--- src/rtl/knn_merge_topk.sv ---
// Merges two ascending top-K candidate lists into the K globally smallest words per batch.
// Define KNN_MERGE_STATUS_EN to add the per-batch status word on Output_2.
module knn_merge_topk #(
    parameter int unsigned K          = 8,
    parameter int unsigned DIST_BITS  = 24,
    parameter int unsigned LABEL_BITS = 8
) (
    input  logic                              ap_clk,
    input  logic                              ap_rst_n,
    input  logic [DIST_BITS+LABEL_BITS-1:0]   Input_1_V_V,
    input  logic                              Input_1_V_V_ap_vld,
    output logic                              Input_1_V_V_ap_ack,
    input  logic [DIST_BITS+LABEL_BITS-1:0]   Input_2_V_V,
    input  logic                              Input_2_V_V_ap_vld,
    output logic                              Input_2_V_V_ap_ack,
    output logic [DIST_BITS+LABEL_BITS-1:0]   Output_1_V_V,
    output logic                              Output_1_V_V_ap_vld,
    input  logic                              Output_1_V_V_ap_ack,
    output logic [DIST_BITS+LABEL_BITS-1:0]   Output_2_V_V,
    output logic                              Output_2_V_V_ap_vld,
    input  logic                              Output_2_V_V_ap_ack
);
    localparam int unsigned   W  = DIST_BITS + LABEL_BITS;
    localparam int unsigned   CW = $clog2(K + 1);
    localparam logic [CW-1:0] KC = CW'(K);

    typedef enum logic [1:0] {
        S_MERGE  = 2'd0,
        S_DRAIN  = 2'd1
`ifdef KNN_MERGE_STATUS_EN
        , S_STATUS = 2'd2
`endif
    } state_t;

    state_t          r_state, w_next;
    logic [W-1:0]    r_h1, r_h2, r_out;
    logic            r_h1_vld, r_h2_vld, r_out_vld;
    logic [CW-1:0]   r_rx1, r_rx2, r_tk1, r_tk2, r_ne;
    logic [15:0]     r_bc;

    logic w_acc1, w_acc2, w_exh1, w_exh2, w_out_free;
    logic w_h1_le, w_pick1, w_pick2, w_do_pick, w_batch_done, w_in_open;

    assign w_acc1     = Input_1_V_V_ap_vld & Input_1_V_V_ap_ack;
    assign w_acc2     = Input_2_V_V_ap_vld & Input_2_V_V_ap_ack;
    assign w_exh1     = (r_rx1 == KC) & ~r_h1_vld;
    assign w_exh2     = (r_rx2 == KC) & ~r_h2_vld;
    assign w_out_free = ~r_out_vld | Output_1_V_V_ap_ack;
    // Distances compare unsigned; equal distances favour list 1.
    assign w_h1_le    = r_h1[W-1:LABEL_BITS] <= r_h2[W-1:LABEL_BITS];
    assign w_pick1    = r_h1_vld & (r_h2_vld ? w_h1_le  : w_exh2);
    assign w_pick2    = r_h2_vld & (r_h1_vld ? ~w_h1_le : w_exh1);
    assign w_do_pick  = (r_state == S_MERGE) & w_out_free & (w_pick1 | w_pick2);

`ifdef KNN_MERGE_STATUS_EN
    assign w_batch_done = (r_state == S_STATUS) & Output_2_V_V_ap_ack;
`else
    assign w_batch_done = (r_state == S_DRAIN) & w_exh1 & w_exh2;
    logic w_unused_o2_ack;
    assign w_unused_o2_ack = Output_2_V_V_ap_ack;
`endif

    always_ff @(posedge ap_clk or negedge ap_rst_n) begin
        if (!ap_rst_n) r_state <= S_MERGE;
        else           r_state <= w_next;
    end

    always_comb begin
        w_next = r_state;
        case (r_state)
            S_MERGE: if (w_do_pick && (r_ne == KC - CW'(1))) w_next = S_DRAIN;
            S_DRAIN: begin
                if (w_exh1 && w_exh2) begin
`ifdef KNN_MERGE_STATUS_EN
                    w_next = S_STATUS;
`else
                    w_next = S_MERGE;
`endif
                end
            end
`ifdef KNN_MERGE_STATUS_EN
            S_STATUS: if (Output_2_V_V_ap_ack) w_next = S_MERGE;
`endif
            default: w_next = S_MERGE;
        endcase
    end

    // Input acks are gated by reset so they drop the instant reset asserts.
    always_comb begin
        w_in_open           = ap_rst_n & ((r_state == S_MERGE) | (r_state == S_DRAIN));
        Input_1_V_V_ap_ack  = w_in_open & Input_1_V_V_ap_vld & ~r_h1_vld & (r_rx1 < KC);
        Input_2_V_V_ap_ack  = w_in_open & Input_2_V_V_ap_vld & ~r_h2_vld & (r_rx2 < KC);
        Output_2_V_V_ap_vld = 1'b0;
        Output_2_V_V        = '0;
`ifdef KNN_MERGE_STATUS_EN
        if (r_state == S_STATUS) begin
            Output_2_V_V_ap_vld = 1'b1;
            Output_2_V_V        = W'({r_bc, 8'(r_tk1), 8'(r_tk2)});
        end
`endif
    end

    always_ff @(posedge ap_clk or negedge ap_rst_n) begin
        if (!ap_rst_n) begin
            r_h1     <= '0;
            r_h2     <= '0;
            r_h1_vld <= 1'b0;
            r_h2_vld <= 1'b0;
        end else begin
            if (w_acc1) begin
                r_h1     <= Input_1_V_V;
                r_h1_vld <= 1'b1;
            end else if ((w_do_pick && w_pick1) || (r_state == S_DRAIN)) begin
                r_h1_vld <= 1'b0;
            end
            if (w_acc2) begin
                r_h2     <= Input_2_V_V;
                r_h2_vld <= 1'b1;
            end else if ((w_do_pick && w_pick2) || (r_state == S_DRAIN)) begin
                r_h2_vld <= 1'b0;
            end
        end
    end

    always_ff @(posedge ap_clk or negedge ap_rst_n) begin
        if (!ap_rst_n) begin
            r_rx1 <= '0;
            r_rx2 <= '0;
            r_tk1 <= '0;
            r_tk2 <= '0;
            r_ne  <= '0;
            r_bc  <= '0;
        end else if (w_batch_done) begin
            r_rx1 <= '0;
            r_rx2 <= '0;
            r_tk1 <= '0;
            r_tk2 <= '0;
            r_ne  <= '0;
            r_bc  <= r_bc + 16'd1;
        end else begin
            if (w_acc1) r_rx1 <= r_rx1 + CW'(1);
            if (w_acc2) r_rx2 <= r_rx2 + CW'(1);
            if (w_do_pick) begin
                r_ne <= r_ne + CW'(1);
                if (w_pick1) r_tk1 <= r_tk1 + CW'(1);
                else         r_tk2 <= r_tk2 + CW'(1);
            end
        end
    end

    // A pick may overwrite the word being acked in the same cycle.
    always_ff @(posedge ap_clk or negedge ap_rst_n) begin
        if (!ap_rst_n) begin
            r_out     <= '0;
            r_out_vld <= 1'b0;
        end else if (w_do_pick) begin
            r_out     <= w_pick1 ? r_h1 : r_h2;
            r_out_vld <= 1'b1;
        end else if (Output_1_V_V_ap_ack) begin
            r_out_vld <= 1'b0;
        end
    end

    assign Output_1_V_V        = r_out;
    assign Output_1_V_V_ap_vld = r_out_vld;

endmodule

--- config.mk ---
export PLATFORM = ihp-sg13g2
export DESIGN_NAME = knn_merge_topk
export DESIGN_NICKNAME = d
export VERILOG_FILES = /design/src/rtl/knn_merge_topk.sv
export SDC_FILE = /design/constraint.sdc
export NUM_CORES = 1
export LEC_CHECK = 0
export BUFFER_PORTS_ARGS = -buffer_cell sg13g2_buf_2
export CORE_AREA = 25 25 215 218
export CTS_CLUSTER_DIAMETER = 60
export DETAILED_ROUTE_END_ITERATION = 16
export DIE_AREA = 0 0 240 243
export PLACE_DENSITY_LB_ADDON = 0.15
export SLEW_MARGIN = 20
export SYNTH_ARGS = -nofsm -noshare
export SYNTH_HDL_FRONTEND = slang
export SYNTH_SLANG_ARGS = --single-unit
--- constraint.sdc ---
create_clock -name ap_clk -period 1.4 [get_ports ap_clk]
set_clock_uncertainty 0.05 [all_clocks]
set_input_delay 0.21 -clock ap_clk [delete_from_list [all_inputs] [get_ports ap_clk]]
set_output_delay 0.21 -clock ap_clk [all_outputs]
set_load 0.01 [all_outputs]
==> results of run 1 <==
==> cells in the final DEF, fill, tap and decap left out, drive strengths merged <==
cell         instances
buf                412
a21o                 1
a21oi               11
inv                 44
or3                 24
tielo               33
a22oi               32
xnor2               10
and4                 4
nor4                 4
nand3               19
mux2                24
nand2              122
nand3b               2
dfrbpq             112
o21ai               87
nor2b               13
nor2                33
or4                  1
nand2b              25
and3                 2
a221oi              41
nand4                7
and2                35
dlygate4sd3         39
nor3                63
or2                  3
xor2                12
==> sequential cells by signal (all words and copies together), names as in the netlist <==
| register | count |
|---|---|
| r_h2 | 32 |
| r_state | 1 |
| Output_1_V_V | 32 |
| r_h1 | 32 |
| r_h1_vld | 1 |
| r_ne | 4 |
| Output_1_V_V_ap_vld | 1 |
| r_h2_vld | 1 |
| r_rx2 | 4 |
| r_rx1 | 4 |
==> where the power goes <==
part | internal [mW] | switching, mW
Clock | 1.83 | 0.989
Combinational | 3.23 | 3.47
Sequential | 6.39 | 0.684
==> metrics by stage <==
stage | setup WS [ns] | total power, mW | hold WS [ns]
after global placement | -0.336 | 13.4 | 0.234
after global routing | -0.500 | 17.6 | 0.00111
after CTS | -0.316 | 16.5 | 0.00292
final | -0.351 | 16.6 | 0.0245
after detailed placement | -0.348 | 13.4 | 0.231
after floorplan | -0.0655 | 10.4 | 0.220
==> worst reg2reg max path: stages (launching register included) <==
cell and delay [ns]:
dfrbpq_1 0.18, buf_1 0.07, nand2b_1 0.04, nand4_1 0.16, a221oi_1 0.20, buf_2 0.14, o21ai_1 0.10, and2_2 0.12
a221oi_1 0.17, buf_2 0.16, buf_8 0.10, buf_2 0.08, a221oi_1 0.06
==> path summary, 6_finish.rpt <==
check	end	slack [ns]	depth (start not counted)	from
setup / recovery	Output_1_V_V[25]	-0.35	12	r_h2[28]
hold / removal	r_h2[22]	0.02	3	Input_2_V_V[22]
setup reg to reg	Output_1_V_V[25]	-0.35	12	r_h2[28]
hold reg to reg	r_state[0]	0.23	1	r_ne[3]
max in group asynchronous	r_h1[21]	0.40	4	ap_rst_n
min in group asynchronous	r_rx1[3]	0.10	1	ap_rst_n
==> timing repair <==
action | in CTS | in global routing
cloned | 0 | 0
gates resized for setup | 23 | 21
hold buffers | 27 | 12
pin swaps | 15 | 21
setup buffers | 5 | 15
endpoints found under the hold margin | 27 | 12
endpoints found under the setup margin | 37 | 41
==> layer usage <==
| metal | track usage [%] | vias to the layer above | wire length [um] |
|---|---|---|---|
| Metal1 | - | 3671 | - |
| Metal2 | 17.7 | 3122 | 16900 |
| Metal3 | 12.3 | 138 | 15000 |
| Metal4 | 0 | 0 | 867 |
| Metal5 | 0 | - | 0 |
==> cell families (layout without fill, tap and decap cells) <==
family	count (synthesis)	after routing	share of synthesized area, %
mux	24	24	3.49
buf+inv	143	495	9.71
simple gates	357	357	25.3
compound gates	172	172	14.8
other cells	1	33	0.0582
flops	112	112	44.0
xor+xnor	22	22	2.56
==> final cells by class <==
| type | count | area share (%) |
|---|---|---|
| timing repair buffer | 420 | 25.1 |
| tie | 33 | 1.42 |
| sequential | 112 | 32.6 |
| inverter | 44 | 1.45 |
| multi-input combinational | 575 | 34.4 |
| clock buffer | 31 | 5.03 |
==> out/qor.yml, run 1 <==
outcome: "complete, but fails checks"
failed_checks: "max-fanout violations, negative setup slack"
grt_overflow: 0
grt.total_usage_pct: 7.35
yosys_most_used_dff: "dfrbpq_1"
grt_pass1_wl_um: 48700
fin_tns_setup_ns: -9.36
place_area_um2: 15000
synth_top_area_share_pct: 44.0
synth_top_cell_by_area: "dfrbpq_1"
insertion_delay_ns: 0.32
syn_area_um2: 12500
cpPeakStageDelay_ns: 0.20
cts_root_buf: "buf_8"
multiInputGateArea_um2: 5820
crit_path_start_kind: "register"
drv_cap: 0
crit_arrival_ns: 1.89
power.density_nw_per_um2: 982
antenna_found_initial: 0
n_fill_cell: 2175
ant_nets: 0
grt_start_max_net_pins: 17
final_core_util_pct: 47.3
crit_type: "reg2reg"
path_buf_inv: 5
hold_viol: 0
path_clk_slew_ns: 0.03
seq_area_um2: 5510
io_pins: 138
finalNonFillerCells: 1215
die_area_um2: 58300
peakVddDrop_mv: 19.4
fp.coreArea_um2: 35700
cp_max_fo: 7
relSlewSlack_pct: 90.1
drt-initial-drc-count: 371
numCtsBuffers: 17
synth-seq-cells: 112
period_needed_ns: 1.75
cp.required_ns: 1.54
netlist_top_cells_count: "nand2_1 (122), dfrbpq_1 (112), o21ai_1 (87)"
cts_buffer_depth: 2
route.detailed.drc: 0
drive_gt1_share_pct: 18.2
syn_to_final_growth_pct: 35.6
end_kind: "register"
die_x_um: 240
dp_hpwl_um: 26400
finalSetupViolCount: 34
leakagePower_nw: 1280
ys_warn_count: 1
period_share_pct: 125
syn_inst: 831
yosys-top-cells-area: "dfrbpq_1 (44%), nand2_1 (7.1%), o21ai_1 (6.3%)"
yosysUniqueCellTypes: 36
design_area_um2: 16900
rsz0062_at_grt: "true"
cts_tree: "built"
die_h_um: 243
synth.most_common_cell: "nand2_1"
drt-pass1-iter-count: 4
start_util_pct: 34.9
nWellTaps: 0
yosysSeqAreaShare_pct: 44.0
gp_congestion: 0.517
dp_cells: 1126
h-tree-depth: 4
crit_slowest_cell: "a221oi_1"
worst_slack_ns: -0.351
clock.fmax_mhz: 571
fp-row-count: 50
crit_family: "buffers and inverters"
routed_wirelength_um: 32800
diodes: 0
drt-wirelength-per-cell_um: 27.0
fin_nets: 1273
drv_fanout: 1
drv_slew: 0
cts.sinks: 112
portBuffers: 103
hold_path_class: "in2reg"
path_cells: "buf_1 > nand2b_1 > nand4_1 > a221oi_1 > buf_2 > o21ai_1 > and2_2 > a221oi_1 > buf_2 > buf_8 > buf_2 > a221oi_1"
num_vias: 6931
vias_per_cell: 5.70
syn_avg_cell_area_um2: 15.0
grt_pass1_vias: 7084
worst_pin_slew_ns: 0.247
Note: power is estimated with default switching activity, not from simulation.
==> run 2, diff against run 1 <==
--- a/config.mk
+++ b/config.mk
@@ -6,12 +6,12 @@
 export NUM_CORES = 1
 export LEC_CHECK = 0
 export BUFFER_PORTS_ARGS = -buffer_cell sg13g2_buf_2
-export CORE_AREA = 25 25 215 218
+export CORE_AREA = 25 25 181 184
 export CTS_CLUSTER_DIAMETER = 60
 export DETAILED_ROUTE_END_ITERATION = 16
-export DIE_AREA = 0 0 240 243
+export DIE_AREA = 0 0 206 209
 export PLACE_DENSITY_LB_ADDON = 0.15
-export SLEW_MARGIN = 20
+export SLEW_MARGIN = 15
 export SYNTH_ARGS = -nofsm -noshare
 export SYNTH_HDL_FRONTEND = slang
 export SYNTH_SLANG_ARGS = --single-unit
==> out/qor.yml, run 2 (synthesis gave the netlist of run 1 again) <==
dp_hpwl_um: 25200  # -4.5%
path_clk_slew_ns: 0.03  # about the same
start_util_pct: 51.7  # +17 points
drv_slew: 0  # unchanged
hold_path_class: "in2reg"
n_fill_cell: 1193  # -45%
final_core_util_pct: 68.7  # +21 points
outcome: "complete, but fails checks"
fin_nets: 1249  # -1.9%
end_kind: "register"
worst_pin_slew_ns: 0.249  # +0.00208 ns
syn_to_final_growth_pct: 32.8
cts.sinks: 112  # unchanged
ant_nets: 0  # unchanged
relSlewSlack_pct: 90.1  # about the same
antenna_found_initial: 0  # unchanged
period_needed_ns: 1.76  # +0.0117 ns
drive_gt1_share_pct: 18.7  # +0.53 points
drt-pass1-iter-count: 5  # +1
route.detailed.drc: 0  # unchanged
crit_path_start_kind: "register"
portBuffers: 103  # unchanged
hold_viol: 0  # unchanged
peakVddDrop_mv: 26.6  # +37%
drt-initial-drc-count: 512  # +38%
p_total_mw: 16.8  # +1.1%
io_pins: 138  # unchanged
drv_fanout: 1  # unchanged
cp_max_fo: 8  # +1
routed_wirelength_um: 31400  # -4.5%
vias_per_cell: 5.97  # +4.7%
drv_cap: 0  # unchanged
leakagePower_nw: 585  # -54%
crit_start: "r_h2[22]"
gp_congestion: 0.546  # +5.5%
grt_overflow: 0  # unchanged
power.density_nw_per_um2: 1010  # +3.2%
cpPeakStageDelay_ns: 0.21  # about the same
num_vias: 7114  # +2.6%
cts_root_buf: "buf_8"
hold_start: "Input_2_V_V[15]"
period_share_pct: 126  # +0.84 points
grt_pass1_vias: 7074  # -0.14%
clock.fmax_mhz: 567  # -0.66%
nWellTaps: 0  # unchanged
final_common_cell: "buf_1"
drt-wirelength-per-cell_um: 26.3  # -2.5%
path_common_cell: "a221oi_1"
failed_checks: "max-fanout violations, negative setup slack"
crit_arrival_ns: 1.88  # about the same
die_x_um: 206  # -14%
die_area_um2: 43100  # -26%
reg2reg_from: "r_h2[22]"
h-tree-depth: 4  # unchanged
seq_area_um2: 5510  # -0.13%
fin_tns_setup_ns: -10.70  # -1.34 ns
multiInputGateArea_um2: 5790  # -0.44%
numCtsBuffers: 17  # unchanged
grt_pass1_wl_um: 48400  # -0.63%
mostFrequentLayoutCells: "buf_1 (218), buf_2 (131), nand2_1 (122)"
insertion_delay_ns: 0.30  # -0.02 ns
path_cells: "nand2b_2 > and4_1 > nand4_1 > buf_2 > a221oi_1 > o21ai_1 > a221oi_1 > buf_4 > buf_8 > a221oi_1"
metal4_length_um: 1100  # +27%
grt_start_max_net_pins: 17  # unchanged
cts_buffer_depth: 2  # unchanged
grt.total_usage_pct: 9.72  # +2.4 points
cts_tree: "built"
diodes: 0  # unchanged
finalSetupViolCount: 33  # -2.9%
fp.coreArea_um2: 24100  # -33%
metal3WireLength_um: 13600  # -9.5%
die_h_um: 209  # -14%
fp-row-count: 41  # -18%
crit_slowest_cell: "a221oi_1"
worst_slack_ns: -0.363  # -0.0117 ns
rsz0062_at_grt: "true"
crit_type: "reg2reg"
metal2Wirelength_um: 16700  # -1.6%
cp.required_ns: 1.52  # -0.02 ns
[run 2: area by class of cell]
type                            instances  share of cell area [%]
Clock buffer                           31                    5.14
Inverter                               44                    1.47
Multi-Input combinational cell        575                    35.0
Sequential cell                       112                    33.3
Tie cell                               33                    1.45
Timing Repair Buffer                  396                    23.7
[run 2: repair_timing]
action | in CTS | in global routing
pin swaps | 14 | 16
hold endpoints to repair | 10 | 4
hold buffers | 10 | 4
setup endpoints to repair | 36 | 40
setup buffers | 14 | 10
gates resized for setup | 18 | 12
[run 2: worst paths after layout]
kind	end	slack (ns)	depth (start not counted)
max	Output_1_V_V[3]	-0.36	10
min	r_h2[15]	0.02	3
max reg2reg	Output_1_V_V[3]	-0.36	10
min reg2reg	r_state[0]	0.24	1
max in group asynchronous	Output_1_V_V[25]	0.46	4
min in group asynchronous	r_rx1[3]	0.09	1
[run 2: metal layers]
metal,share of wire [%],global-route usage [%]
Metal5,0,0
Metal4,3.5,0.181
Metal3,43,15.1
Metal2,53,24.6
[run 2: critical path: cells and delay by family (launching register included)]
kind,cells,cell delay (ns)
simple gates,3,0.43
compound gates,4,0.51
buf+inv,3,0.44
flops,1,0.20
[run 2: stage by stage]
step / setup slack [ns] / cell area [um2] / hold slack [ns] / std cells
after floorplan: -0.0655 / 12700 / 0.220 / 863
after global placement: -0.309 / 15200 / 0.228 / 1124
after detailed placement: -0.371 / 15200 / 0.234 / 1124
after CTS: -0.325 / 16400 / 0.000845 / 1179
after global routing: -0.480 / 16600 / 0.000165 / 1191
final: -0.363 / 16600 / 0.0193 / 1191
[run 2: power breakdown]
| group | switching, mW | internal (mW) |
|---|---|---|
| sequential | 0.704 | 6.38 |
| combinational | 3.49 | 3.44 |
| clock | 0.934 | 1.82 |
==> run 3, diff against run 2 <==
--- a/config.mk
+++ b/config.mk
@@ -6,10 +6,11 @@
 export NUM_CORES = 1
 export LEC_CHECK = 0
 export BUFFER_PORTS_ARGS = -buffer_cell sg13g2_buf_2
-export CORE_AREA = 25 25 181 184
+export CORE_AREA = 25 25 174 177
 export CTS_CLUSTER_DIAMETER = 60
 export DETAILED_ROUTE_END_ITERATION = 16
-export DIE_AREA = 0 0 206 209
+export DIE_AREA = 0 0 199 202
+export MAX_ROUTING_LAYER = Metal4
 export PLACE_DENSITY_LB_ADDON = 0.15
 export SLEW_MARGIN = 15
 export SYNTH_ARGS = -nofsm -noshare
==> constraint.sdc (replaced) <==
create_clock -name ap_clk -period 1.8 [get_ports ap_clk]
set_clock_uncertainty 0.05 [all_clocks]
set_input_delay 0.27 -clock ap_clk [delete_from_list [all_inputs] [get_ports ap_clk]]
set_output_delay 0.27 -clock ap_clk [all_outputs]
set_load 0.01 [all_outputs]
==> out/qor.yml, run 3 (synthesis gave the netlist of run 1 again) <==
final_common_cell: "nand2_1"
cts_root_buf: "buf_8"
cp.required_ns: 1.92  # +0.40 ns
multiInputGateArea_um2: 5760  # -0.53%
fin_nets: 1112  # -11%
drt-wirelength-per-cell_um: 27.9  # +6.1%
hold_slack_ns: 0.0767  # +0.0574 ns
clock.fmax_mhz: 552  # -2.8%
vias_per_cell: 6.37  # +6.6%
crit_path_start_kind: "register"
grt_pass1_vias: 6583  # -6.9%
path_clk_slew_ns: 0.03  # about the same
num_vias: 6623  # -6.9%
power.density_nw_per_um2: 806  # -20%
design_area_um2: 14800  # -11%
cts_buffer_depth: 2  # unchanged
final_core_util_pct: 67.8  # -0.93 points
worst_slack_ns: -0.0127  # +0.350 ns
reg2reg_from: "r_h2[22]"
finalNonFillerCells: 1040  # -13%
crit_type: "reg2reg"
cts.sinks: 112  # unchanged
drt-initial-drc-count: 517  # +0.98%
gp_congestion: 0.688  # +26%
drv_cap: 0  # unchanged
crit_arrival_ns: 1.93  # +0.05 ns
numCtsBuffers: 17  # unchanged
drive_gt1_share_pct: 16.7  # -2.0 points
grt_overflow: 0  # unchanged
peakVddDrop_mv: 9.70  # -64%
crit_start: "r_h2[22]"
hold_viol: 0  # unchanged
outcome: "complete, but fails checks"
place_area_um2: 13800  # -8.9%
grt.total_usage_pct: 13.2  # +3.5 points
insertion_delay_ns: 0.30  # about the same
hold_buffers: 0  # -10
diodes: 0  # unchanged
start_util_pct: 57.0  # +5.3 points
p_total_mw: 11.9  # -29%
die_h_um: 202  # -3.3%
h-tree-depth: 4  # unchanged
dp_cells: 999  # -11%
syn_to_final_growth_pct: 18.9
seq_area_um2: 5500  # about the same
hold_start: "Input_2_V_V[11]"
leakagePower_nw: 527  # -9.8%
period_needed_ns: 1.81  # +0.0500 ns
finalSetupViolCount: 1  # -97%
grt_pass1_wl_um: 44700  # -7.6%
dp_hpwl_um: 23100  # -8.5%
die_x_um: 199  # -3.4%
fin_tns_setup_ns: -0.0127  # +10.69 ns
die_area_um2: 40200  # -6.6%
fp-row-count: 39  # -4.9%
ant_nets: 0  # unchanged
io_pins: 138  # unchanged
period_share_pct: 101  # -25 points
drv_fanout: 1  # unchanged
antenna_found_initial: 0  # unchanged
grt_start_max_net_pins: 17  # unchanged
drv_slew: 0  # unchanged
fp.coreArea_um2: 21900  # -9.3%
relSlewSlack_pct: 89.1  # -0.97 points
rsz0062_at_grt: "true"
hold_path_class: "in2reg"
failed_checks: "max-fanout violations, negative setup slack"
route.detailed.drc: 0  # unchanged
cp_max_fo: 7  # -1
cts_tree: "built"
routed_wirelength_um: 29100  # -7.3%
drt-pass1-iter-count: 4  # -1
n_fill_cell: 1110  # -7.0%
nWellTaps: 0  # unchanged
end_kind: "register"
pre_cts_ws_ns: 0.00815  # +0.379 ns
worst_pin_slew_ns: 0.274  # +0.0244 ns
portBuffers: 103  # unchanged
mostFrequentLayoutCells: "nand2_1 (122), buf_2 (121), buf_1 (121)"
run 3: metal layers:
metal	share of wire [%]	routed length (um)	GRT usage, %	vias to the layer above
Metal1	-	-	-	3339
Metal2	52	15200	23.8	3062
Metal3	43	12500	14.9	222
Metal4	4.5	1300	0.399	0
Metal5	0	0	-	-
run 3: layout make-up:
class | count | area share [%]
Timing Repair Buffer | 259 | 15.7
Sequential cell | 112 | 37.1
Clock buffer | 17 | 5.06
Tie cell | 33 | 1.62
Multi-Input combinational cell | 575 | 38.9
Inverter | 44 | 1.64
run 3: critical path, stage by stage, from the launching register on:
cell	delay (ns)
dfrbpq_2	0.19
nand2b_1	0.09
and4_1	0.19
nand4_1	0.15
buf_2	0.13
a221oi_1	0.15
o21ai_1	0.14
a221oi_1	0.19
buf_4	0.20
buf_1	0.11
a221oi_1	0.09
run 3: timing repair:
action                     CTS  global route
setup buffers                7            18
gates resized for setup      3            18
setup endpoints to repair    4            33
gates cloned                 0             0
pin swaps                    5            43
run 3: where the power goes:
group	internal, mW	switching (mW)
sequential	4.96	0.643
combinational	1.96	2.36
clock	1.33	0.692
run 3: worst paths after layout:
| check | end | slack (ns) | cells after the start |
|---|---|---|---|
| setup / recovery | Output_1_V_V[18] | -0.01 | 10 |
| hold / removal | r_h2[11] | 0.08 | 3 |
| setup reg to reg | Output_1_V_V[18] | -0.01 | 10 |
| hold reg to reg | r_state[0] | 0.24 | 1 |
| max in group asynchronous | r_rx1[0] | 0.81 | 4 |
| min in group asynchronous | r_h1[19] | 0.17 | 1 |
